[src/rtl/execute_muldiv_unit_if.sv]
// Execute-stage mul/div handshake and HI/LO bundle between pipeline control and the unit.
interface execute_muldiv_unit_if #(
  parameter int WIDTH_32 = 32
);
  logic                start;
  logic [2:0]          op;
  logic                flush;
  logic [WIDTH_32-1:0] src_a;
  logic [WIDTH_32-1:0] src_b;
  logic [WIDTH_32-1:0] hi;
  logic [WIDTH_32-1:0] lo;
  logic                busy;
  logic                done;
  logic                div_by_zero;

  modport master (
    output start, op, flush, src_a, src_b,
    input  hi, lo, busy, done, div_by_zero
  );

  modport slave (
    input  start, op, flush, src_a, src_b,
    output hi, lo, busy, done, div_by_zero
  );
endinterface

[src/rtl/execute_muldiv_unit.sv]
// Iterative MULT/MULTU/DIV/DIVU unit owning HI/LO; 34 edges per op.
// Define FAST_MULT_EN for a single-cycle multiplier (divides stay iterative).
module execute_muldiv_unit #(
  parameter int WIDTH_32 = 32,
  parameter int CNT_W    = 5
) (
  input logic                 clk,
  input logic                 rst,
  execute_muldiv_unit_if.slave bus
);
  localparam int W = WIDTH_32;

  typedef enum logic [1:0] {IDLE, CALC, FIX} state_t;

  state_t           state, state_nxt;
  logic [CNT_W-1:0] cnt;
  logic [W-1:0]     a_abs, b_abs, a_abs_in, b_abs_in;
  logic [2*W-1:0]   acc, acc_step;
  logic             is_div, sgn_a, sgn_b, dz;
  logic [W-1:0]     hi_q, lo_q;
  logic             busy_q, done_q, dz_q;
  logic             accept, op_md, op_mt, iter_start, signed_op;
  logic [W:0]       mul_sum, div_diff;
  logic [2*W-1:0]   prod_fix;
  logic [W-1:0]     div_lo_fix, div_hi_fix;

  assign accept    = (state == IDLE) && bus.start && !bus.flush;
  assign op_md     = accept && !bus.op[2];
  assign op_mt     = accept && (bus.op == 3'd4 || bus.op == 3'd5);
  assign signed_op = !bus.op[0];
  assign a_abs_in  = (signed_op && bus.src_a[W-1]) ? -bus.src_a : bus.src_a;
  assign b_abs_in  = (signed_op && bus.src_b[W-1]) ? -bus.src_b : bus.src_b;

`ifdef FAST_MULT_EN
  logic           fast_mul;
  logic [2*W-1:0] fast_prod;
  assign fast_mul   = op_md && !bus.op[1];
  assign iter_start = op_md && bus.op[1];
  always_comb begin
    fast_prod = '0;
    if (bus.op[0]) fast_prod = bus.src_a * bus.src_b;
    else           fast_prod = $signed(bus.src_a) * $signed(bus.src_b);
  end
`else
  assign iter_start = op_md;
`endif

  always_ff @(posedge clk) begin
    if (rst) state <= IDLE;
    else     state <= state_nxt;
  end

  always_comb begin
    state_nxt = state;
    case (state)
      IDLE:    if (iter_start) state_nxt = CALC;
      CALC:    if (bus.flush) state_nxt = IDLE;
               else if (cnt == '1) state_nxt = FIX;
      FIX:     state_nxt = IDLE;
      default: state_nxt = IDLE;
    endcase
  end

  // Multiply keeps the multiplier in acc's low half and shifts right;
  // divide keeps {remainder, quotient} and shifts left.
  always_comb begin
    mul_sum  = {1'b0, acc[2*W-1:W]} + {1'b0, a_abs};
    div_diff = acc[2*W-1:W-1] - {1'b0, b_abs};
    if (is_div)
      acc_step = div_diff[W] ? {acc[2*W-2:0], 1'b0}
                             : {div_diff[W-1:0], acc[W-2:0], 1'b1};
    else
      acc_step = acc[0] ? {mul_sum, acc[W-1:1]} : {1'b0, acc[2*W-1:1]};
  end

  always_comb begin
    prod_fix   = (sgn_a ^ sgn_b) ? -acc : acc;
    div_lo_fix = (sgn_a ^ sgn_b) ? -acc[W-1:0] : acc[W-1:0];
    div_hi_fix = sgn_a ? -acc[2*W-1:W] : acc[2*W-1:W];
    if (dz) begin
      div_lo_fix = '1;
      div_hi_fix = sgn_a ? -a_abs : a_abs;
    end
  end

  always_ff @(posedge clk) begin
    if (rst) begin
      cnt    <= '0;
      a_abs  <= '0;
      b_abs  <= '0;
      acc    <= '0;
      is_div <= 1'b0;
      sgn_a  <= 1'b0;
      sgn_b  <= 1'b0;
      dz     <= 1'b0;
      hi_q   <= '0;
      lo_q   <= '0;
      busy_q <= 1'b0;
      done_q <= 1'b0;
      dz_q   <= 1'b0;
    end else begin
      done_q <= 1'b0;
      dz_q   <= 1'b0;
      busy_q <= (state_nxt != IDLE);
      case (state)
        IDLE: begin
          if (op_mt) begin
            if (bus.op == 3'd4) hi_q <= bus.src_a;
            else                lo_q <= bus.src_a;
          end
`ifdef FAST_MULT_EN
          if (fast_mul) begin
            {hi_q, lo_q} <= fast_prod;
            done_q       <= 1'b1;
          end
`endif
          if (iter_start) begin
            a_abs  <= a_abs_in;
            b_abs  <= b_abs_in;
            sgn_a  <= signed_op && bus.src_a[W-1];
            sgn_b  <= signed_op && bus.src_b[W-1];
            is_div <= bus.op[1];
            dz     <= bus.op[1] && (bus.src_b == '0);
            acc    <= bus.op[1] ? {{W{1'b0}}, a_abs_in} : {{W{1'b0}}, b_abs_in};
            cnt    <= '0;
          end
        end
        CALC: begin
          if (!bus.flush) begin
            acc <= acc_step;
            cnt <= cnt + 1'b1;
          end
        end
        FIX: begin
          if (!bus.flush) begin
            if (is_div) begin
              hi_q <= div_hi_fix;
              lo_q <= div_lo_fix;
            end else begin
              {hi_q, lo_q} <= prod_fix;
            end
            done_q <= 1'b1;
            dz_q   <= dz;
          end
        end
        default: ;
      endcase
    end
  end

  assign bus.hi          = hi_q;
  assign bus.lo          = lo_q;
  assign bus.busy        = busy_q;
  assign bus.done        = done_q;
  assign bus.div_by_zero = dz_q;
endmodule

[src/flat_wrapper.sv]
// flat-port wrapper written by rule: the top's interface ports become plain ports
module execute_muldiv_unit_flat 
#(
  parameter int WIDTH_32 = 32,
  parameter int CNT_W    = 5
)
  (clk, rst, bus_start, bus_op, bus_flush, bus_src_a, bus_src_b, bus_hi, bus_lo, bus_busy, bus_done, bus_div_by_zero);
  execute_muldiv_unit_if #(.WIDTH_32(WIDTH_32)) bus_i ();
  input logic clk;
  input logic rst;
  input wire logic [$bits(bus_i.start)-1:0] bus_start;
  input wire logic [$bits(bus_i.op)-1:0] bus_op;
  input wire logic [$bits(bus_i.flush)-1:0] bus_flush;
  input wire logic [$bits(bus_i.src_a)-1:0] bus_src_a;
  input wire logic [$bits(bus_i.src_b)-1:0] bus_src_b;
  output wire logic [$bits(bus_i.hi)-1:0] bus_hi;
  output wire logic [$bits(bus_i.lo)-1:0] bus_lo;
  output wire logic [$bits(bus_i.busy)-1:0] bus_busy;
  output wire logic [$bits(bus_i.done)-1:0] bus_done;
  output wire logic [$bits(bus_i.div_by_zero)-1:0] bus_div_by_zero;
  assign bus_i.start = bus_start;
  assign bus_i.op = bus_op;
  assign bus_i.flush = bus_flush;
  assign bus_i.src_a = bus_src_a;
  assign bus_i.src_b = bus_src_b;
  assign bus_hi = bus_i.hi;
  assign bus_lo = bus_i.lo;
  assign bus_busy = bus_i.busy;
  assign bus_done = bus_i.done;
  assign bus_div_by_zero = bus_i.div_by_zero;
  execute_muldiv_unit #(.WIDTH_32(WIDTH_32), .CNT_W(CNT_W)) u_core (.clk(clk), .rst(rst), .bus(bus_i));
endmodule
[config.mk]
export PLATFORM = asap7
export DESIGN_NAME = execute_muldiv_unit_flat
export DESIGN_NICKNAME = d
export VERILOG_FILES = /design/src/rtl/execute_muldiv_unit_if.sv /design/src/rtl/execute_muldiv_unit.sv /design/src/flat_wrapper.sv
export SDC_FILE = /design/constraint.sdc
export NUM_CORES = 1
export LEC_CHECK = 0
export BUFFER_PORTS_ARGS = -buffer_cell BUFx4_ASAP7_75t_R
export CAP_MARGIN = 30
export CELL_PAD_IN_SITES_DETAIL_PLACEMENT = 0
export CELL_PAD_IN_SITES_GLOBAL_PLACEMENT = 1
export CORE_MARGIN = 2
export CORE_UTILIZATION = 44
export CORNER = BC
export CTS_CLUSTER_DIAMETER = 30
export DETAILED_ROUTE_END_ITERATION = 12
export PLACE_DENSITY = 0.75
export SLEW_MARGIN = 10
export SYNTH_ARGS = -nofsm -noshare
export SYNTH_HDL_FRONTEND = slang
export SYNTH_SLANG_ARGS = --single-unit
[constraint.sdc]
# times in ps, capacitances in fF
create_clock -name clk -period 310 [get_ports clk]
set_input_delay 15.5 -clock clk [delete_from_list [all_inputs] [get_ports clk]]
set_output_delay 15.5 -clock clk [all_outputs]
set_load 1 [all_outputs]
[asap7_excerpts/config.mk]
# Excerpt of asap7/config.mk
# The design's config.mk overrides what is set with ?=.
export DONT_USE_CELLS          = *x1p*_ASAP7* *xp*_ASAP7*
export DONT_USE_CELLS          += SDF* ICG*
export IO_PLACER_H             ?= M4
export IO_PLACER_V             ?= M5
export MIN_ROUTING_LAYER       ?= M2
export MIN_CLK_ROUTING_LAYER   ?= M4
export MAX_ROUTING_LAYER       ?= M7
[asap7_excerpts/tech.lef]
# Excerpt of asap7/lef/asap7_tech_1x_201209.lef
LAYER M1
  TYPE ROUTING ;
  DIRECTION VERTICAL ;
  PITCH 0.036 ;
  WIDTH 0.018 ;
END M1
LAYER M2
  TYPE ROUTING ;
  DIRECTION HORIZONTAL ;
  WIDTH 0.018 ;
  PITCH 0.045 0.036 ;
END M2
LAYER M3
  TYPE ROUTING ;
  DIRECTION VERTICAL ;
  PITCH 0.036 ;
  WIDTH 0.018 ;
END M3
LAYER M4
  TYPE ROUTING ;
  DIRECTION HORIZONTAL ;
  PITCH 0.048 ;
  WIDTH 0.024 ;
END M4
LAYER M5
  TYPE ROUTING ;
  DIRECTION VERTICAL ;
  PITCH 0.048 ;
  WIDTH 0.024 ;
END M5
LAYER M6
  TYPE ROUTING ;
  DIRECTION HORIZONTAL ;
  PITCH 0.064 ;
  WIDTH 0.032 ;
END M6
LAYER M7
  TYPE ROUTING ;
  DIRECTION VERTICAL ;
  PITCH 0.064 ;
  WIDTH 0.032 ;
  TYPE ROUTING ;
  DIRECTION VERTICAL ;
END M7
# Excerpt of asap7/lef/asap7sc7p5t_28_R_1x_220121a.lef
SITE asap7sc7p5t
  CLASS CORE ;
  SIZE 0.054 BY 0.270 ;
END asap7sc7p5t
[asap7_excerpts/setRC.tcl]
# Excerpt of asap7/setRC.tcl
# kohm/um and fF/um, for estimates until the routed wires are extracted.
set_layer_rc -layer M2 -resistance 4.62311E-02 -capacitance 1.84542E-01
set_layer_rc -layer M3 -resistance 3.63251E-02 -capacitance 1.53955E-01
set_layer_rc -layer M4 -resistance 2.03083E-02 -capacitance 1.89434E-01
set_layer_rc -layer M5 -resistance 1.93005E-02 -capacitance 1.71593E-01
set_layer_rc -layer M6 -resistance 1.18619E-02 -capacitance 1.76146E-01
set_layer_rc -layer M7 -resistance 1.25311E-02 -capacitance 1.47030E-01
set_wire_rc -signal -resistance 3.23151E-02 -capacitance 1.73323E-01
set_wire_rc -clock -resistance 5.13971E-02 -capacitance 1.44549E-01
[asap7_excerpts/cells.lib]
/* Excerpt of the cell library that the flow read, with its values unchanged. It holds, for a
   selection of cell families, the type with the most instances after synthesis (run 1). It also
   covers part of the worst setup path after layout (run 1). Some of that path's arcs have their
   delay table, with only the index points near the path's slews and loads. Of an arc's conditions,
   only those that set its delay on the path are kept. Units and nominal conditions, the same in
   each file, are given once. Other cells, attributes and tables are omitted. */
/* asap7/lib/NLDM/asap7sc7p5t_AO_RVT_FF_nldm_211120.lib.gz */
library (asap7sc7p5t_AO_RVT_FF_nldm_211120) {
  delay_model : table_lookup;
  capacitive_load_unit (1,ff);
  leakage_power_unit : "1pW";
  time_unit : "1ps";
  voltage_unit : "1V";
  nom_temperature : 0;
  nom_voltage : 0.77;
  operating_conditions (PVT_0P77V_0C) {
    process : 1;
    temperature : 0;
    voltage : 0.77;
  }
  lu_table_template (delay_template_7x7_x1) {
    variable_1 : input_net_transition;
    variable_2 : total_output_net_capacitance;
  }
  cell (AO21x1_ASAP7_75t_R) {
    area : 0.08748;
    leakage_power () {
      value : 82.0151;
    }
    pin (Y) {
      direction : output;
      function : "(A1 * A2) + (B)";
    }
    pin (A1) {
      direction : input;
      capacitance : 0.620008;
      rise_capacitance : 0.620008;
      fall_capacitance : 0.611597;
    }
    pin (A2) {
      direction : input;
      capacitance : 0.634173;
      rise_capacitance : 0.634173;
      fall_capacitance : 0.634001;
    }
    pin (B) {
      direction : input;
      capacitance : 0.634463;
      rise_capacitance : 0.626818;
      fall_capacitance : 0.634463;
    }
  }
  cell (AO21x2_ASAP7_75t_R) {
    area : 0.10206;
    pin (Y) {
      direction : output;
      function : "(A1 * A2) + (B)";
      timing () {
        related_pin : "A1";
        timing_sense : positive_unate;
        timing_type : combinational;
        cell_fall (delay_template_7x7_x1) {
          index_1 ("10, 20, 40, 80");
          index_2 ("1.44, 2.88, 5.76");
          values ( \
            "18.8676, 21.3542, 25.482", \
            "22.0523, 24.496, 28.6071", \
            "27.2385, 29.7824, 33.9619", \
            "34.4954, 37.1322, 41.4537" \
          );
        }
      }
    }
    pin (A1) {
      direction : input;
      capacitance : 0.619635;
      rise_capacitance : 0.619635;
      fall_capacitance : 0.612907;
    }
    pin (A2) {
      direction : input;
      capacitance : 0.635558;
      rise_capacitance : 0.635482;
      fall_capacitance : 0.635558;
    }
    pin (B) {
      direction : input;
      capacitance : 0.635811;
      rise_capacitance : 0.628616;
      fall_capacitance : 0.635811;
    }
  }
}
/* asap7/lib/NLDM/asap7sc7p5t_INVBUF_RVT_FF_nldm_220122.lib.gz */
library (asap7sc7p5t_INVBUF_RVT_FF_nldm_211120) {
  lu_table_template (delay_template_7x7_x1) {
    variable_1 : input_net_transition;
    variable_2 : total_output_net_capacitance;
  }
  cell (BUFx2_ASAP7_75t_R) {
    area : 0.0729;
    leakage_power () {
      value : 86.9786;
    }
    pin (Y) {
      direction : output;
      function : "A";
    }
    pin (A) {
      direction : input;
      capacitance : 0.577042;
      rise_capacitance : 0.577042;
      fall_capacitance : 0.576706;
    }
  }
  cell (BUFx6f_ASAP7_75t_R) {
    area : 0.1458;
    pin (Y) {
      direction : output;
      function : "A";
      timing () {
        related_pin : "A";
        timing_sense : positive_unate;
        timing_type : combinational;
        cell_fall (delay_template_7x7_x1) {
          index_1 ("5, 10, 20");
          index_2 ("2.88, 5.76, 11.52, 23.04");
          values ( \
            "11.6621, 13.293, 16.0337, 20.8956", \
            "13.3651, 14.9841, 17.745, 22.5971", \
            "16.4406, 18.0847, 20.795, 25.6444" \
          );
        }
      }
    }
    pin (A) {
      direction : input;
      capacitance : 1.33316;
      rise_capacitance : 1.33316;
      fall_capacitance : 1.32962;
    }
  }
}
/* asap7/lib/NLDM/asap7sc7p5t_OA_RVT_FF_nldm_211120.lib.gz */
library (asap7sc7p5t_OA_RVT_FF_nldm_211120) {
  lu_table_template (delay_template_7x7_x1) {
    variable_1 : input_net_transition;
    variable_2 : total_output_net_capacitance;
  }
  cell (OAI21x1_ASAP7_75t_R) {
    area : 0.11664;
    pin (Y) {
      direction : output;
      function : "(!A1 * !A2) + (!B)";
      timing () {
        related_pin : "A2";
        timing_sense : negative_unate;
        timing_type : combinational;
        cell_fall (delay_template_7x7_x1) {
          index_1 ("10, 20");
          index_2 ("1.44, 2.88, 5.76, 11.52");
          values ( \
            "8.62288, 11.5487, 17.3292, 28.7951", \
            "10.1542, 13.3661, 19.3591, 30.8321" \
          );
        }
      }
    }
    pin (A1) {
      direction : input;
      capacitance : 1.23921;
      rise_capacitance : 1.23921;
      fall_capacitance : 1.22492;
    }
    pin (A2) {
      direction : input;
      capacitance : 1.07892;
      rise_capacitance : 1.07761;
      fall_capacitance : 1.07892;
    }
    pin (B) {
      direction : input;
      capacitance : 1.37889;
      rise_capacitance : 1.37827;
      fall_capacitance : 1.37889;
    }
  }
}
/* asap7/lib/NLDM/asap7sc7p5t_SIMPLE_RVT_FF_nldm_211120.lib.gz */
library (asap7sc7p5t_SIMPLE_RVT_FF_nldm_250407) {
  lu_table_template (delay_template_7x7) {
    variable_1 : input_net_transition;
    variable_2 : total_output_net_capacitance;
  }
  cell (AND2x4_ASAP7_75t_R) {
    area : 0.1458;
    pin (Y) {
      direction : output;
      function : "(A * B)";
      timing () {
        related_pin : "A";
        timing_sense : positive_unate;
        timing_type : combinational;
        cell_fall (delay_template_7x7) {
          index_1 ("10, 20");
          index_2 ("2.88, 5.76, 11.52");
          values ( \
            "15.9704, 18.202, 22.021", \
            "19.2737, 21.5035, 25.3264" \
          );
        }
      }
    }
    pin (A) {
      direction : input;
      capacitance : 1.12829;
      rise_capacitance : 1.12829;
      fall_capacitance : 1.10568;
    }
    pin (B) {
      direction : input;
      capacitance : 1.0873;
      rise_capacitance : 1.08537;
      fall_capacitance : 1.0873;
    }
  }
  cell (FAx1_ASAP7_75t_R) {
    area : 0.20412;
    pin (CON) {
      direction : output;
      function : "(!A * !B) + (!A * !CI) + (!B * !CI)";
      timing () {
        related_pin : "CI";
        timing_sense : negative_unate;
        timing_type : combinational;
        when : "(!A * B)";
        cell_rise (delay_template_7x7) {
          index_1 ("5, 10");
          index_2 ("2.88, 5.76");
          values ( \
            "24.9282, 39.8634", \
            "26.4331, 41.4159" \
          );
        }
      }
    }
    pin (SN) {
      direction : output;
      function : "(A * B * !CI) + (A * !B * CI) + (!A * B * CI) + (!A * !B * !CI)";
    }
    pin (A) {
      direction : input;
      capacitance : 2.04328;
      rise_capacitance : 2.04328;
      fall_capacitance : 2.0414;
    }
    pin (B) {
      direction : input;
      capacitance : 2.24198;
      rise_capacitance : 2.23871;
      fall_capacitance : 2.24198;
    }
    pin (CI) {
      direction : input;
      capacitance : 1.65129;
      rise_capacitance : 1.64904;
      fall_capacitance : 1.65129;
    }
  }
  cell (NAND2x2_ASAP7_75t_R) {
    area : 0.1458;
    pin (Y) {
      direction : output;
      function : "(!A) + (!B)";
      timing () {
        related_pin : "A";
        timing_sense : negative_unate;
        timing_type : combinational;
        cell_rise (delay_template_7x7) {
          index_1 ("5, 10");
          index_2 ("1.44, 2.88, 5.76, 11.52");
          values ( \
            "7.70223, 9.71987, 13.6363, 21.3366", \
            "9.34862, 11.3785, 15.3199, 23.0438" \
          );
        }
      }
    }
    pin (A) {
      direction : input;
      capacitance : 2.09909;
      rise_capacitance : 2.09909;
      fall_capacitance : 2.03619;
    }
    pin (B) {
      direction : input;
      capacitance : 2.22176;
      rise_capacitance : 2.21795;
      fall_capacitance : 2.22176;
    }
  }
  cell (XNOR2x2_ASAP7_75t_R) {
    area : 0.16038;
    cell_leakage_power : 154.365;
    leakage_power () {
      value : 154.365;
    }
    pin (Y) {
      direction : output;
      function : "(A * B) + (!A * !B)";
    }
    pin (A) {
      direction : input;
      capacitance : 1.08224;
      rise_capacitance : 1.07583;
      fall_capacitance : 1.08224;
    }
    pin (B) {
      direction : input;
      capacitance : 1.01434;
      rise_capacitance : 1.01434;
      fall_capacitance : 0.918217;
    }
  }
}
Word level (Yosys, flattened, before mapping)
Cells that the tools add are included.
{"block": "classes", "bitwise_logic": 2, "n_mux": 33, "reduce_logical": 22, "n_eq_ne": 11, "n_addsub": 9}
{"operator": "32-bit 2-to-1 mux", "count": 16}
{"operator": "64-bit 2-to-1 mux", "count": 6}
{"operator": "32-bit negator", "count": 5}
{"operator": "32-bit case mux with 2 select lines", "count": 2}
{"operator": "64-bit case mux with 2 select lines", "count": 1}
{"operator": "64-bit negator", "count": 1}
{"operator": "32-bit by 32-bit adder with 33-bit output", "count": 1}
{"operator": "33-bit by 32-bit subtractor with 33-bit output", "count": 1}
{"operator": "32-bit logical NOT", "count": 1}
{"operator": "5-bit 2-to-1 mux", "count": 2}
{"operator": "5-bit case mux with 2 select lines", "count": 1}
{"operator": "2-bit != test (second input constant)", "count": 4}
{"operator": "4-bit AND reduction", "count": 2}
{"operator": "1-bit logical AND", "count": 7}
{"operator": "3-bit equality test (second input constant)", "count": 2}
{"operator": "2-bit 2-to-1 mux", "count": 3}
{"operator": "2-bit nonzero test", "count": 3}
{"operator": "5-bit by 1-bit adder with 5-bit output (second input constant)", "count": 1}
{"operator": "5-bit equality test (second input constant)", "count": 1}
{"operator": "2-bit by 1-bit != test with 1-bit output (second input constant)", "count": 2}
{"operator": "2-bit case mux with 2 select lines", "count": 1}
{"operator": "1-bit logical NOT", "count": 3}
{"operator": "3-bit AND reduction", "count": 1}
{"operator": "3-bit OR reduction", "count": 1}
{"operator": "other kinds (9)", "count": 9}
{"block": "totals", "output_inout_bits": 67, "wordCells": 91, "input_bits": 71, "register_bits": 206}

Logic depth before layout (Yosys ltp)
Gate-level depths: netlist (run 1).
{"block": "logic_depth", "depth_word": 7, "mapped_depth": 14, "ltp_nobuf": 12}

Worst setup path after synthesis (run 1)
No wires, ideal clock.
{"block": "synth_timing", "kind": "register -> register", "startpoint": "register u_core.acc[31]", "endpoint": "register u_core.acc[37]", "setup_slack_ps": -25.2, "setup_ps": 10.1, "arrival_ps": 325.1, "synth_period_minus_slack_ps": 335.2, "stages_incl_launch_ff": 15, "path_cell_list": "DFFHQNx1 BUFx2 AND2x2 FAx1 MAJx2 OA211x2 OA211x2 OAI21x1 AO21x1 AO21x1 BUFx3 BUFx2 AOI211x1 AO21x1 OA211x2"}
{"block": "synth_via", "elab_chain_len": 5}
{"item": "from (decl)", "line": "execute_muldiv_unit.sv:18", "text": "logic [2*W-1:0] acc, acc_step;"}
{"item": "from (signal assigned)", "line": "execute_muldiv_unit.sv:124", "text": "acc <= bus.op[1] ? {{W{1'b0}}, a_abs_in} : {{W{1'b0}}, b_abs_in};"}
{"item": "from (signal assigned)", "line": "execute_muldiv_unit.sv:130", "text": "acc <= acc_step;"}
{"item": "33-bit by 32-bit subtractor with 33-bit output", "line": "execute_muldiv_unit.sv:68", "text": "div_diff = acc[2*W-1:W-1] - {1'b0, b_abs};"}
{"item": "64-bit 2-to-1 mux", "line": "execute_muldiv_unit.sv:70", "text": "acc_step = div_diff[W] ? {acc[2*W-2:0], 1'b0}"}
{"item": "64-bit 2-to-1 mux", "line": "execute_muldiv_unit.sv:69", "text": "if (is_div)"}
{"item": "64-bit 2-to-1 mux", "line": "execute_muldiv_unit.sv:129", "text": "if (!bus.flush) begin"}
{"item": "64-bit case mux with 2 select lines", "line": "execute_muldiv_unit.sv:105", "text": "case (state)"}
Every way passes these cells. The select of a mux whose other input is x is not followed.
A chain may end at the register's enable or synchronous reset.

Final worst setup path (run 1)
{"block": "layout_timing", "startpoint": "register u_core.b_abs[0]", "endpoint": "register u_core.acc[52]"}
{"block": "layout_via", "elab_chain_len": 5}
{"item": "from (decl)", "line": "execute_muldiv_unit.sv:17", "text": "logic [W-1:0] a_abs, b_abs, a_abs_in, b_abs_in;"}
{"item": "from (signal assigned)", "line": "execute_muldiv_unit.sv:119", "text": "b_abs <= b_abs_in;"}
{"item": "33-bit by 32-bit subtractor with 33-bit output", "line": "execute_muldiv_unit.sv:68"}
{"item": "64-bit 2-to-1 mux", "line": "execute_muldiv_unit.sv:70"}
{"item": "64-bit 2-to-1 mux", "line": "execute_muldiv_unit.sv:69"}
{"item": "64-bit 2-to-1 mux", "line": "execute_muldiv_unit.sv:129"}
{"item": "64-bit case mux with 2 select lines", "line": "execute_muldiv_unit.sv:105"}
Every way passes these cells. The select of a mux whose other input is x is not followed.

Use of the excerpt's cells after synthesis (run 1)
{"lib_cell": "AO21x1", "count": 246, "total_area_um2": 21.520}
{"lib_cell": "XNOR2x2", "count": 243, "total_area_um2": 38.972}
{"lib_cell": "BUFx2", "count": 227, "total_area_um2": 16.548}
{"lib_cell": "OAI21x1", "count": 46, "total_area_um2": 5.365}
{"lib_cell": "FAx1", "count": 2, "total_area_um2": 0.408}
{"lib_cell": "other types (37)", "count": 2002, "total_area_um2": 235.569}
{"lib_cell": "total", "count": 2766, "total_area_um2": 318.383}

Worst setup path after layout (run 1), arc by arc
Loads are pin plus wire capacitance. Wire resistance can move a delay away from a plain table lookup.
{"block": "layout_path_start", "kind": "register -> register", "launch_clk_at_ps": 65.7}
{"lib_cell": "DFFHQNx1", "arc": "CLK -> QN", "edges": "rise -> rise", "wire_delay_in_ps": 0.0, "input_transition_ps": 15.2, "fanout": 2, "load_fF": 2.37, "arc_delay_ps": 43.4}
{"lib_cell": "INVx2", "arc": "A -> Y", "edges": "rise -> fall", "wire_delay_in_ps": 0.3, "input_transition_ps": 23.2, "fanout": 2, "load_fF": 2.24, "arc_delay_ps": 8.8}
{"lib_cell": "AND2x4", "arc": "A -> Y", "edges": "fall -> fall", "wire_delay_in_ps": 0.3, "input_transition_ps": 11.3, "fanout": 1, "load_fF": 1.78, "arc_delay_ps": 15.5}
{"lib_cell": "FAx1", "arc": "CI -> CON", "edges": "fall -> rise", "wire_delay_in_ps": 0.1, "input_transition_ps": 5.9, "fanout": 3, "load_fF": 3.06, "arc_delay_ps": 25.9}
{"lib_cell": "MAJx2", "arc": "C -> Y", "edges": "rise -> rise", "wire_delay_in_ps": 0.6, "input_transition_ps": 49.7, "fanout": 1, "load_fF": 0.71, "arc_delay_ps": 22.7}
{"lib_cell": "OA211x2", "arc": "A2 -> Y", "edges": "rise -> rise", "wire_delay_in_ps": 0.0, "input_transition_ps": 7.8, "fanout": 2, "load_fF": 1.46, "arc_delay_ps": 19.6}
{"lib_cell": "OA211x2", "arc": "A1 -> Y", "edges": "rise -> rise", "wire_delay_in_ps": 0.2, "input_transition_ps": 10.2, "fanout": 2, "load_fF": 2.58, "arc_delay_ps": 22.9}
{"lib_cell": "OAI21x1", "arc": "A2 -> Y", "edges": "rise -> fall", "wire_delay_in_ps": 0.5, "input_transition_ps": 14.0, "fanout": 4, "load_fF": 4.32, "arc_delay_ps": 14.7}
{"lib_cell": "AO21x2", "arc": "A1 -> Y", "edges": "fall -> fall", "wire_delay_in_ps": 1.4, "input_transition_ps": 25.3, "fanout": 3, "load_fF": 2.15, "arc_delay_ps": 24.6}
{"lib_cell": "AO21x2", "arc": "A1 -> Y", "edges": "fall -> fall", "wire_delay_in_ps": 0.1, "input_transition_ps": 10.3, "fanout": 2, "load_fF": 3.21, "arc_delay_ps": 21.8}
{"lib_cell": "BUFx6f", "arc": "A -> Y", "edges": "fall -> fall", "wire_delay_in_ps": 0.3, "input_transition_ps": 13.4, "fanout": 7, "load_fF": 11.77, "arc_delay_ps": 17.7}
{"lib_cell": "BUFx6f", "arc": "A -> Y", "edges": "fall -> fall", "wire_delay_in_ps": 1.2, "input_transition_ps": 15.1, "fanout": 3, "load_fF": 4.14, "arc_delay_ps": 15.5}
{"lib_cell": "NAND2x2", "arc": "A -> Y", "edges": "fall -> rise", "wire_delay_in_ps": 0.5, "input_transition_ps": 7.5, "fanout": 4, "load_fF": 4.51, "arc_delay_ps": 12.6}
{"lib_cell": "AND4x1", "arc": "C -> Y", "edges": "rise -> rise", "wire_delay_in_ps": 0.3, "input_transition_ps": 18.9, "fanout": 1, "load_fF": 1.23, "arc_delay_ps": 25.2}
{"lib_cell": "OA31x2", "arc": "A2 -> Y", "edges": "rise -> rise", "wire_delay_in_ps": 0.2, "input_transition_ps": 14.5, "fanout": 1, "load_fF": 0.72, "arc_delay_ps": 20.7}
{"block": "layout_capture", "arrival_ps": 383.3, "required_time_ps": 364.8, "setup_slack_ps": -18.5}

==> impl_results.md, run 1 <==
- Worst Hold Depth: 4
- Peak supply drop: 7.10 mV
- Status: complete, but fails checks
- Worst-margin pin slew: 157 ps
- TritonRoute pass-1 iters: 4
- Share of layout cells above drive strength 1: 52.5%
- Syn. warnings: 1
- Vias: 29000
- Fin area: 370 sq um
- M2 WL: 3.88 mm
- Grt ovf: 0
- Maximum clock path buffer count: 3
- Area delta synth->final: 16.3%
- Synth area leader: DFFHQNx1
- Gpl congestion: 0.631
- Post-DR vias/cell: 8.59
- Syn Area/Cell: 0.115 sq um
- Synth unique cells: 42
- Rows: 99
- DR top layer: M5
- Fin crit period: 329 ps
- DP Cell Count: 3251
- CTS tree: built
- Largest cells by area after synthesis: DFFHQNx1 (19%), XNOR2x2 (12%), OA211x2 (8.2%)
- Max-cap violation count: 0
- Vias in the first global route: 25000
- Pin count of the biggest net entering global routing: 95
- #FFs+latches synth: 206
- Register-to-register setup slack: -19 ps
- Top_reg_cell synth: DFFHQNx1
- Peak fanout along the critical path: 7
- Power per cell area: 8990 nW/um^2
- Synth top area share: 18.9%
- Synthesized netlist cell count: 2766
- Fin Clk Skew: 6.21 ps
- Leak: 302 nW
- H-tree levels: 1
- Endpoints failing hold: 0
- Die X: 30.9 um
- Post-DP HPWL: 8.22 mm
- Final setup violation count: 32
- Final slew viol count: 0
- Clock Latency Late Sink: 67 ps
- Total wire length: 10.5 mm
- Nets: 3189
- Final cell count without fillers: 3371
- Diodes inserted: 0
- Number of DRC violations after detailed-routing iteration 0: 763
- Core box area: 717 sq um
- Violated checks: negative setup slack
- Final WS setup: -18.5 ps
- FF-to-FF path depth: 14
- Post-synthesis sequential area ratio: 18.9%
- CP arrival: 383 ps
- DR WL/cell: 3.10 um
- Cell area after synthesis: 318 sq um
- WL M4: 1.22 mm
- Critical path capture point type: flop
- Die ar.: 955 sq um
- Syn_nets: 2839
- Starting density of the core: 44.4%
- Die Span Y: 30.9 um
- Clock Sinks: 206
- Max-slew headroom: 50.9%
- Root Driver: BUFx8
- First-pass GRT wire length: 15.0 mm
- Maximum clock frequency: 3040 MHz
- Kind of critical path: reg2reg
- Post-route DRC: 0
- Post-DRT Antenna Nets: 0
- RSZ-0062 raised after global routing: yes
- Final period util: 106%
- I/O pin count: 138
- Clock-pin slew on the worst setup and hold paths: 15 ps
- CP Launch Type: flop
- Port-buffer cells: 137
- Total GRT Usage: 12.4%
- M3 WL: 5.11 mm
- Fraction of registers with async set/reset: 0%
- DP Area: 355 sq um
- Required time worst endpoint: 365 ps
- Worst Hold Class: in2reg
- Num CTS Buffers: 14
[path summary, 6_finish.rpt]
check | from | end
worst min-delay path | bus_src_a[1] | u_core.bus.hi[1]
worst min register to register | u_core.bus.hi[27] | u_core.bus.hi[27]
worst max register to register | u_core.b_abs[0] | u_core.acc[52]
worst max-delay path | u_core.b_abs[0] | u_core.acc[52]
[what timing repair did]
item                       in CTS  in global routing
setup endpoints to repair      41                 42
pin swaps                      17                 24
hold endpoints to repair       84                  0
setup buffers                   5                 15
resized for setup              19                 18
hold buffers                   75                  0
cloned                          2                  0
[Yosys cell counts, drive strengths merged, types with 6 or more instances]
master	n
OR4	34
OR2	89
AOI21	35
AND3	115
OR5	12
AOI22	6
XOR2	54
OAI22	9
AOI211	19
OAI21	46
AO22	17
AND5	24
NOR2	67
OR3	139
BUF	234
XNOR2	245
NAND2	199
DFFHQN	206
OA211	225
AO221	37
OA21	181
AND4	43
AND2	144
MAJ	46
AO32	24
OA22	12
INV	227
AO21	246
[through the flow]
stage	total power, mW	worst slack, ps	TNS (ps)	util (%)	hold WS, ps
5_1_grt	3.40	-23.7	-559	51.6	1.67
3_3_place_gp	2.36	-16.9	-417	49.5	40.5
2_1_floorplan	2.08	-10.8	-55.3	-	25.2
4_1_cts	3.31	-16.1	-295	51.3	0.569
6_report	3.33	-18.5	-360	51.6	5.08
3_5_place_dp	2.37	-20.1	-525	49.5	40.3
[logic make-up (layout without fill, tap and decap cells)]
| kind of cell | count (synthesis) | count (layout) | share of synthesized area [%] |
|---|---|---|---|
| AOI/OAI and AO/OA | 880 | 880 | 30.7 |
| xor gates and xnor gates | 299 | 299 | 15.1 |
| DFF | 206 | 206 | 18.9 |
| adders and majority gates | 48 | 48 | 2.02 |
| buffers and inverters | 461 | 818 | 8.52 |
| and+or+nand+nor | 872 | 872 | 24.8 |
[layer usage]
metal / vias to the layer above / global-route usage [%]
M2: 16100 / 29.2
M1: 10400 / -
M4: 215 / 3.15
M3: 2153 / 25.9
M7: - / 0
M6: 0 / 0
M5: 0 / 1.82
[state kept, by name, indices dropped and copies added, names as in the netlist]
| register | flops |
|---|---|
| u_core.sgn_b | 1 |
| u_core.bus.hi | 32 |
| u_core.bus.lo | 32 |
| u_core.a_abs | 32 |
| u_core.bus.done | 1 |
| u_core.sgn_a | 1 |
| u_core.is_div | 1 |
| u_core.bus.div_by_zero | 1 |
| u_core.state | 2 |
| u_core.acc | 64 |
| u_core.bus.busy | 1 |
| u_core.dz | 1 |
| u_core.b_abs | 32 |
| u_core.cnt | 5 |
[worst max-delay path: stages (launching register included)]
cell      delay [ps]
DFFHQNx1          43
INVx2              9
AND2x4            16
FAx1              26
MAJx2             23
OA211x2           20
OA211x2           23
OAI21x1           15
AO21x2            25
AO21x2            22
BUFx6f            18
BUFx6f            15
NAND2x2           13
AND4x1            25
OA31x2            21
[area by class of cell]
cell class | instances | area [sq um]
Clock buffer | 22 | 5.90
Clock inverter | 1 | 0.0729
Fill cell | 3814 | 347
Inverter | 227 | 10.1
Multi-Input combinational cell | 2099 | 233
Sequential cell | 206 | 60.2
Tap cell | 248 | 7.23
Timing Repair Buffer | 568 | 54.2
[cells in the final DEF, fill, tap and decap left out, drive strengths merged, types with 34 or more instances in the layout]
cell type,n
INV,228
AOI21,35
OA21,181
NAND2,199
OA211,225
AND4,43
MAJ,46
OAI21,46
AO21,246
OR3,139
DFFHQN,206
BUF,590
XOR2,54
AO221,37
AND2,144
OR2,89
NOR2,67
OR4,34
AND3,115
XNOR2,245
[report_power, final]
part,total (mW),switching [mW],leakage [nW],internal (mW)
Clock,0.939,0.407,5.87,0.532
Sequential,1.09,0.0397,34.1,1.05
Combinational,1.30,0.599,262,0.699
Total,3.33,1.04,302,2.28
No activity file was read; power rests on OpenSTA's default activity.
==> run 2, diff against run 1 <==
- GPL_ROUTABILITY_DRIVEN: unset -> 1
- SKIP_CTS_REPAIR_TIMING: unset -> 1
==> impl_results.md, run 2 (synthesis gave the netlist of run 1 again) <==
- Fin area: 371 sq um (about the same)
- Clock Sinks: 206 (unchanged)
- Total GRT Usage: 12.3% (-0.15 points)
- Hold WS: -0.618 ps (-5.70 ps)
- Flip-flop and latch area: 60.2 sq um (about the same)
- Vias in the first global route: 24500 (-2.0%)
- Area used by multi-input combinational logic: 233 sq um (-0.10%)
- Gpl congestion: 0.631 (unchanged)
- Fin crit period: 330 ps (+1.15 ps)
- Max-cap violation count: 0 (unchanged)
- Die X: 30.9 um (unchanged)
- Starting density of the core: 44.4% (unchanged)
- Worst Hold Depth: 3 (-1)
- CP Launch Type: flop
- Post-DP HPWL: 8.22 mm (unchanged)
- Worst-margin pin slew: 200 ps (+42.6 ps)
- Num CTS Buffers: 14 (unchanged)
- First element of the critical path: u_core.b_abs[0]
- Number of DRC violations after detailed-routing iteration 0: 797 (+4.5%)
- Net Sw Frac: 31.4% (about the same)
- First-pass GRT wire length: 14.8 mm (-1.4%)
- Total wire length: 10.5 mm (+0.13%)
- Internal Dissipation: 2.28 mW (about the same)
- Port-buffer cells: 137 (unchanged)
- Final slew viol count: 0 (unchanged)
- Clock Latency Late Sink: 67 ps (about the same)
- Commonest cells after routing, fill and taps aside: BUFx3 (305), XNOR2x2 (243), AO21x1 (242), OA211x2 (225), INVx1 (221)
- Root Driver: BUFx8
- Diodes inserted: 0 (unchanged)
- CP arrival: 384 ps (about the same)
- Status: complete, but fails checks
- Biggest register: u_core.acc
- FF-to-FF path depth: 13 (-1)
- Most common cell after layout, fill and taps aside: BUFx3
- Max reg flops: 64 (unchanged)
- Comb pwr share: 38.9% (about the same)
- Worst hold start: bus_src_a[7]
- Design Power: 3.33 mW (about the same)
- Area delta synth->final: 16.4% (about the same)
- Grt ovf: 0 (unchanged)
- Fin util: 51.7% (about the same)
- Net Switching: 1.05 mW (about the same)
- Final setup violation count: 33 (+3.1%)
- Pin count of the biggest net entering global routing: 95 (unchanged)
- Max-slew headroom: 37.6% (-13 points)
- Setup slack at placement: -20.1 ps (unchanged)
- Final WS setup: -19.7 ps (-1.15 ps)
- DR WL/cell: 3.11 um (+0.13%)
- Power per cell area: 8980 nW/um^2 (-0.11%)
- Die ar.: 955 sq um (unchanged)
- Post-route DRC: 0 (unchanged)
- Vias: 29000 (+0.17%)
- TritonRoute pass-1 iters: 4 (unchanged)
- Reg power frac: 32.8% (about the same)
- Clk network pwr share: 28.3% (about the same)
- Required time worst endpoint: 365 ps (about the same)
- Maximum clock path buffer count: 3 (unchanged)
- Die Span Y: 30.9 um (unchanged)
- Peak supply drop: 7.11 mV (+0.13%)
- Share of layout cells above drive strength 1: 52.4% (-0.064 points)
- Critical path capture point type: flop
- Kind of critical path: reg2reg
- Fill count: 3808 (-0.16%)
- Clock-pin slew on the worst setup and hold paths: 14 ps (-2 ps)
- I/O pin count: 138 (unchanged)
- Peak fanout along the critical path: 5 (-2)
- Fin Clk Skew: 6.31 ps (+0.0983 ps)
- Nets: 3189 (unchanged)
- Post-DRT Antenna Nets: 0 (unchanged)
- Maximum clock frequency: 3030 MHz (-0.35%)
- Leak: 304 nW (+0.63%)
- Critical R2R Launch: u_core.b_abs[0]
- CTS tree: built
- Worst Hold Class: in2reg
- Final period util: 106% (+0.37 points)
- RSZ-0062 raised after global routing: yes
- Violated checks: negative hold slack, negative setup slack
- DP Area: 355 sq um (unchanged)
- H-tree levels: 1 (unchanged)
- Core box area: 717 sq um (unchanged)
- Rows: 99 (unchanged)
- Post-DR vias/cell: 8.60 (+0.17%)
- Endpoints failing hold: 1 (+1)
==> run 2: stage by stage <==
stage          TNS, ps  cells
6_report          -420   3371
5_1_grt           -635   3371
4_1_cts           -402   3274
3_5_place_dp      -525   3251
3_3_place_gp      -417   3251
2_1_floorplan    -55.3   2766
==> run 2: final cells by class <==
cell class	count	area share [%]
multi-input cells	2099	62.7
inverters	227	2.71
clock buffers	22	1.59
repair buffers	568	14.8
well taps	248	1.95
flip-flops and latches	206	16.2
clock inverters	1	0.0197
==> run 2: critical path: stages (launching register included) <==
cell      delay, ps
DFFHQNx1         42
INVx2            10
AND2x4           15
FAx1             22
MAJx2            26
OA211x2          23
OA211x2          26
OAI21x1          19
AOI21x1          14
OR3x2            37
BUFx3            23
NAND2x2          13
AND4x1           25
OA31x2           20
==> run 2: path summary, 6_finish.rpt <==
kind                       end  slack [ps]
min reg2reg  u_core.bus.hi[27]          41
max reg2reg     u_core.acc[52]         -20
max             u_core.acc[52]         -20
min           u_core.bus.hi[7]        -0.6
==> run 2: layer usage <==
metal  wire length [um]  vias up  global-route usage (%)
M7                    0        -                       0
M6                    0        0                       0
M5                  245        0                    1.78
M4                 1260      225                    3.23
M3                 5120     2329                    25.4
M2                 3850    16000                    28.9
M1                    -    10400                       -
==> run 2: power by group through the flow <==
| stage | registers, mW | clock network [mW] | logic [mW] |
|---|---|---|---|
| 3_5_place_dp | 1.12 | 0 | 1.24 |
| 4_1_cts | 1.09 | 0.941 | 1.25 |
| 3_3_place_gp | 1.12 | 0 | 1.24 |
| 5_1_grt | 1.09 | 0.972 | 1.33 |
| 2_1_floorplan | 1.12 | 0 | 0.964 |
| 6_report | 1.09 | 0.942 | 1.29 |
==> run 3, diff against run 2 <==
- CORE_UTILIZATION: 44 -> 49
- PLACE_DENSITY: 0.75 -> 0.79
- clock period: 310 -> 350 ps (I/O delays scaled with it)
==> impl_results.md, run 3 (synthesis gave the netlist of run 1 again) <==
- Grt M3 use: 26.6% (+1.2 points)
- Status: complete, no violations
- Final setup violation count: 0 (-100%)
- Final period util: 99.4% (-6.9 points)
- Biggest register: u_core.acc
- Die ar.: 870 sq um (-8.9%)
- Final cell count without fillers: 3131 (-7.1%)
- Most Crowded Layer GR: M2
- Starting density of the core: 49.9% (+5.5 points)
- Worst-margin pin slew: 219 ps (+19.1 ps)
- Total wire length: 10.1 mm (-3.5%)
- Max-slew headroom: 31.6% (-6.0 points)
- Max incr delay on CP: 46 ps (+4 ps)
- Worst Hold Depth: 4 (+1)
- Post-DRT Antenna Nets: 0 (unchanged)
- Worst Hold Class: in2reg
- Hold Crit Endpoint: u_core.bus.hi[25]
- Fin crit period: 348 ps (+18.4 ps)
- Maximum clock path buffer count: 3 (unchanged)
- DP Cell Count: 3041 (-6.5%)
- CP arrival: 402 ps (+17 ps)
- Core box area: 639 sq um (-11%)
- FF-to-FF path depth: 13 (unchanged)
- Design Power: 2.85 mW (-14%)
- Required time worst endpoint: 404 ps (+39 ps)
- Fin Clk Skew: 6.25 ps (-0.0587 ps)
- Peak fanout along the critical path: 32 (+27)
- M2 global-route usage: 31.8% (+2.9 points)
- M3 WL: 4.84 mm (-5.4%)
- Endpoints failing hold: 0 (-1)
- WL M4: 1.20 mm (-4.8%)
- Post-DR vias/cell: 8.95 (+4.0%)
- Area delta synth->final: 8.99%
- TritonRoute pass-1 iters: 4 (unchanged)
- RR Endpoint: u_core.acc[35]
- Clock Sinks: 206 (unchanged)
- Critical path capture point type: flop
- Slowest-stage cell, CP: DFFHQNx1
- Clock Latency Late Sink: 67 ps (about the same)
- Gpl congestion: 0.636 (+0.73%)
- First-pass GRT wire length: 14.3 mm (-3.4%)
- Fin util: 54.3% (+2.7 points)
- Vias: 28000 (-3.4%)
- Most common cell after layout, fill and taps aside: AO21x1
- Port-buffer cells: 137 (unchanged)
- Num CTS Buffers: 14 (unchanged)
- Crit-path cells: INVx2, AND2x2, FAx1, MAJx2, OA211x2, OA211x2, OAI21x1, AO21x2, AO21x1, BUFx6f, AND4x1, OR4x1, OAI21x1
- Nets: 2963 (-7.1%)
- M2 WL: 3.78 mm (-1.7%)
- Setup slack at placement: 5.91 ps (+26.0 ps)
- DR WL/cell: 3.23 um (+3.9%)
- Commonest cells after routing, fill and taps aside: AO21x1 (245), XNOR2x2 (243), OA211x2 (225), INVx1 (223), DFFHQNx1 (204)
- Clock-pin slew on the worst setup and hold paths: 14 ps (about the same)
- Maximum clock frequency: 2870 MHz (-5.3%)
- Register-to-register setup slack: 2 ps (+22 ps)
- Leak: 271 nW (-11%)
- Peak supply drop: 4.76 mV (-33%)
- Rows: 93 (-6.1%)
- H-tree levels: 1 (unchanged)
- Max-cap violation count: 0 (unchanged)
- Post-DP HPWL: 7.83 mm (-4.7%)
- Vias in the first global route: 23200 (-5.2%)
- Die X: 29.5 um (-4.6%)
- CTS tree: built
- Final slew viol count: 0 (unchanged)
- Pin count of the biggest net entering global routing: 71 (-25%)
- Total GRT Usage: 13.2% (+0.90 points)
- Number of DRC violations after detailed-routing iteration 0: 808 (+1.4%)
- Root Driver: BUFx8
- I/O pin count: 138 (unchanged)
- GR Layer Usage M4: 3.07% (-0.16 points)
- Worst hold start: bus_src_a[25]
- CP Launch Type: flop
- Post-route DRC: 0 (unchanged)
- Kind of critical path: reg2reg
- Die Span Y: 29.5 um (-4.6%)
- Max reg flops: 64 (unchanged)
- Critical R2R Launch: u_core.b_abs[0]
- Diodes inserted: 0 (unchanged)
- Final WS setup: 1.93 ps (+21.6 ps)
- RSZ-0062 raised after global routing: yes
- Grt ovf: 0 (unchanged)
- Share of layout cells above drive strength 1: 48.1% (-4.3 points)
- Power per cell area: 8210 nW/um^2 (-8.6%)
run 3: metrics by stage:
stage | cell area (sq um) | TNS, ps | hold WS, ps
2_1_floorplan | 318 | 0 | 27.2
3_5_place_dp | 336 | 0 | 40.4
3_3_place_gp | 336 | 0 | 40.3
4_1_cts | 342 | 0 | -24.5
5_1_grt | 347 | -2.84 | 0.0852
6_report | 347 | 0 | 1.87
run 3: how the worst max path moves through the flow:
stage	startpoint	to	slack, ps	cells after the start
2_1_floorplan	u_core.acc[31]	u_core.acc[37]	15	14
3_3_place_gp	u_core.b_abs[0]	u_core.acc[48]	8	13
3_5_place_dp	u_core.b_abs[0]	u_core.acc[48]	6	13
4_1_cts	u_core.b_abs[0]	u_core.acc[48]	9	13
5_1_grt	u_core.b_abs[0]	u_core.acc[35]	-1	13
6_report	u_core.b_abs[0]	u_core.acc[35]	2	13
run 3: critical path: cells and delay by family, from the launching register on:
kind	cells	cell delay, ps
buffers and inverters	2	28
DFF	1	46
adders and majority gates	2	51
AOI/OAI and AO/OA	6	111
and+or+nand+nor	3	73
run 3: cell type report:
type	instances	area, sq um
sequential	206	60.1
fill	3518	292
timing repair buffer	342	32.7
multi-input combinational	2099	231
inverter	227	10.0
clock buffer	21	5.70
tap	233	6.79
clock inverter	3	0.262
run 3: per-layer routing:
| metal | part of all wire (%) | vias to the layer above |
|---|---|---|
| M1 | - | 9989 |
| M2 | 37 | 15600 |
| M3 | 48 | 2251 |
| M4 | 12 | 204 |
| M5 | 2.8 | 0 |
| M6 | 0 | 0 |
| M7 | 0 | - |
run 3: power breakdown:
group / switching (mW) / internal [mW]
Sequential: 0.0477 / 0.932
Clock: 0.366 / 0.462
Combinational: 0.497 / 0.544
Total: 0.910 / 1.94
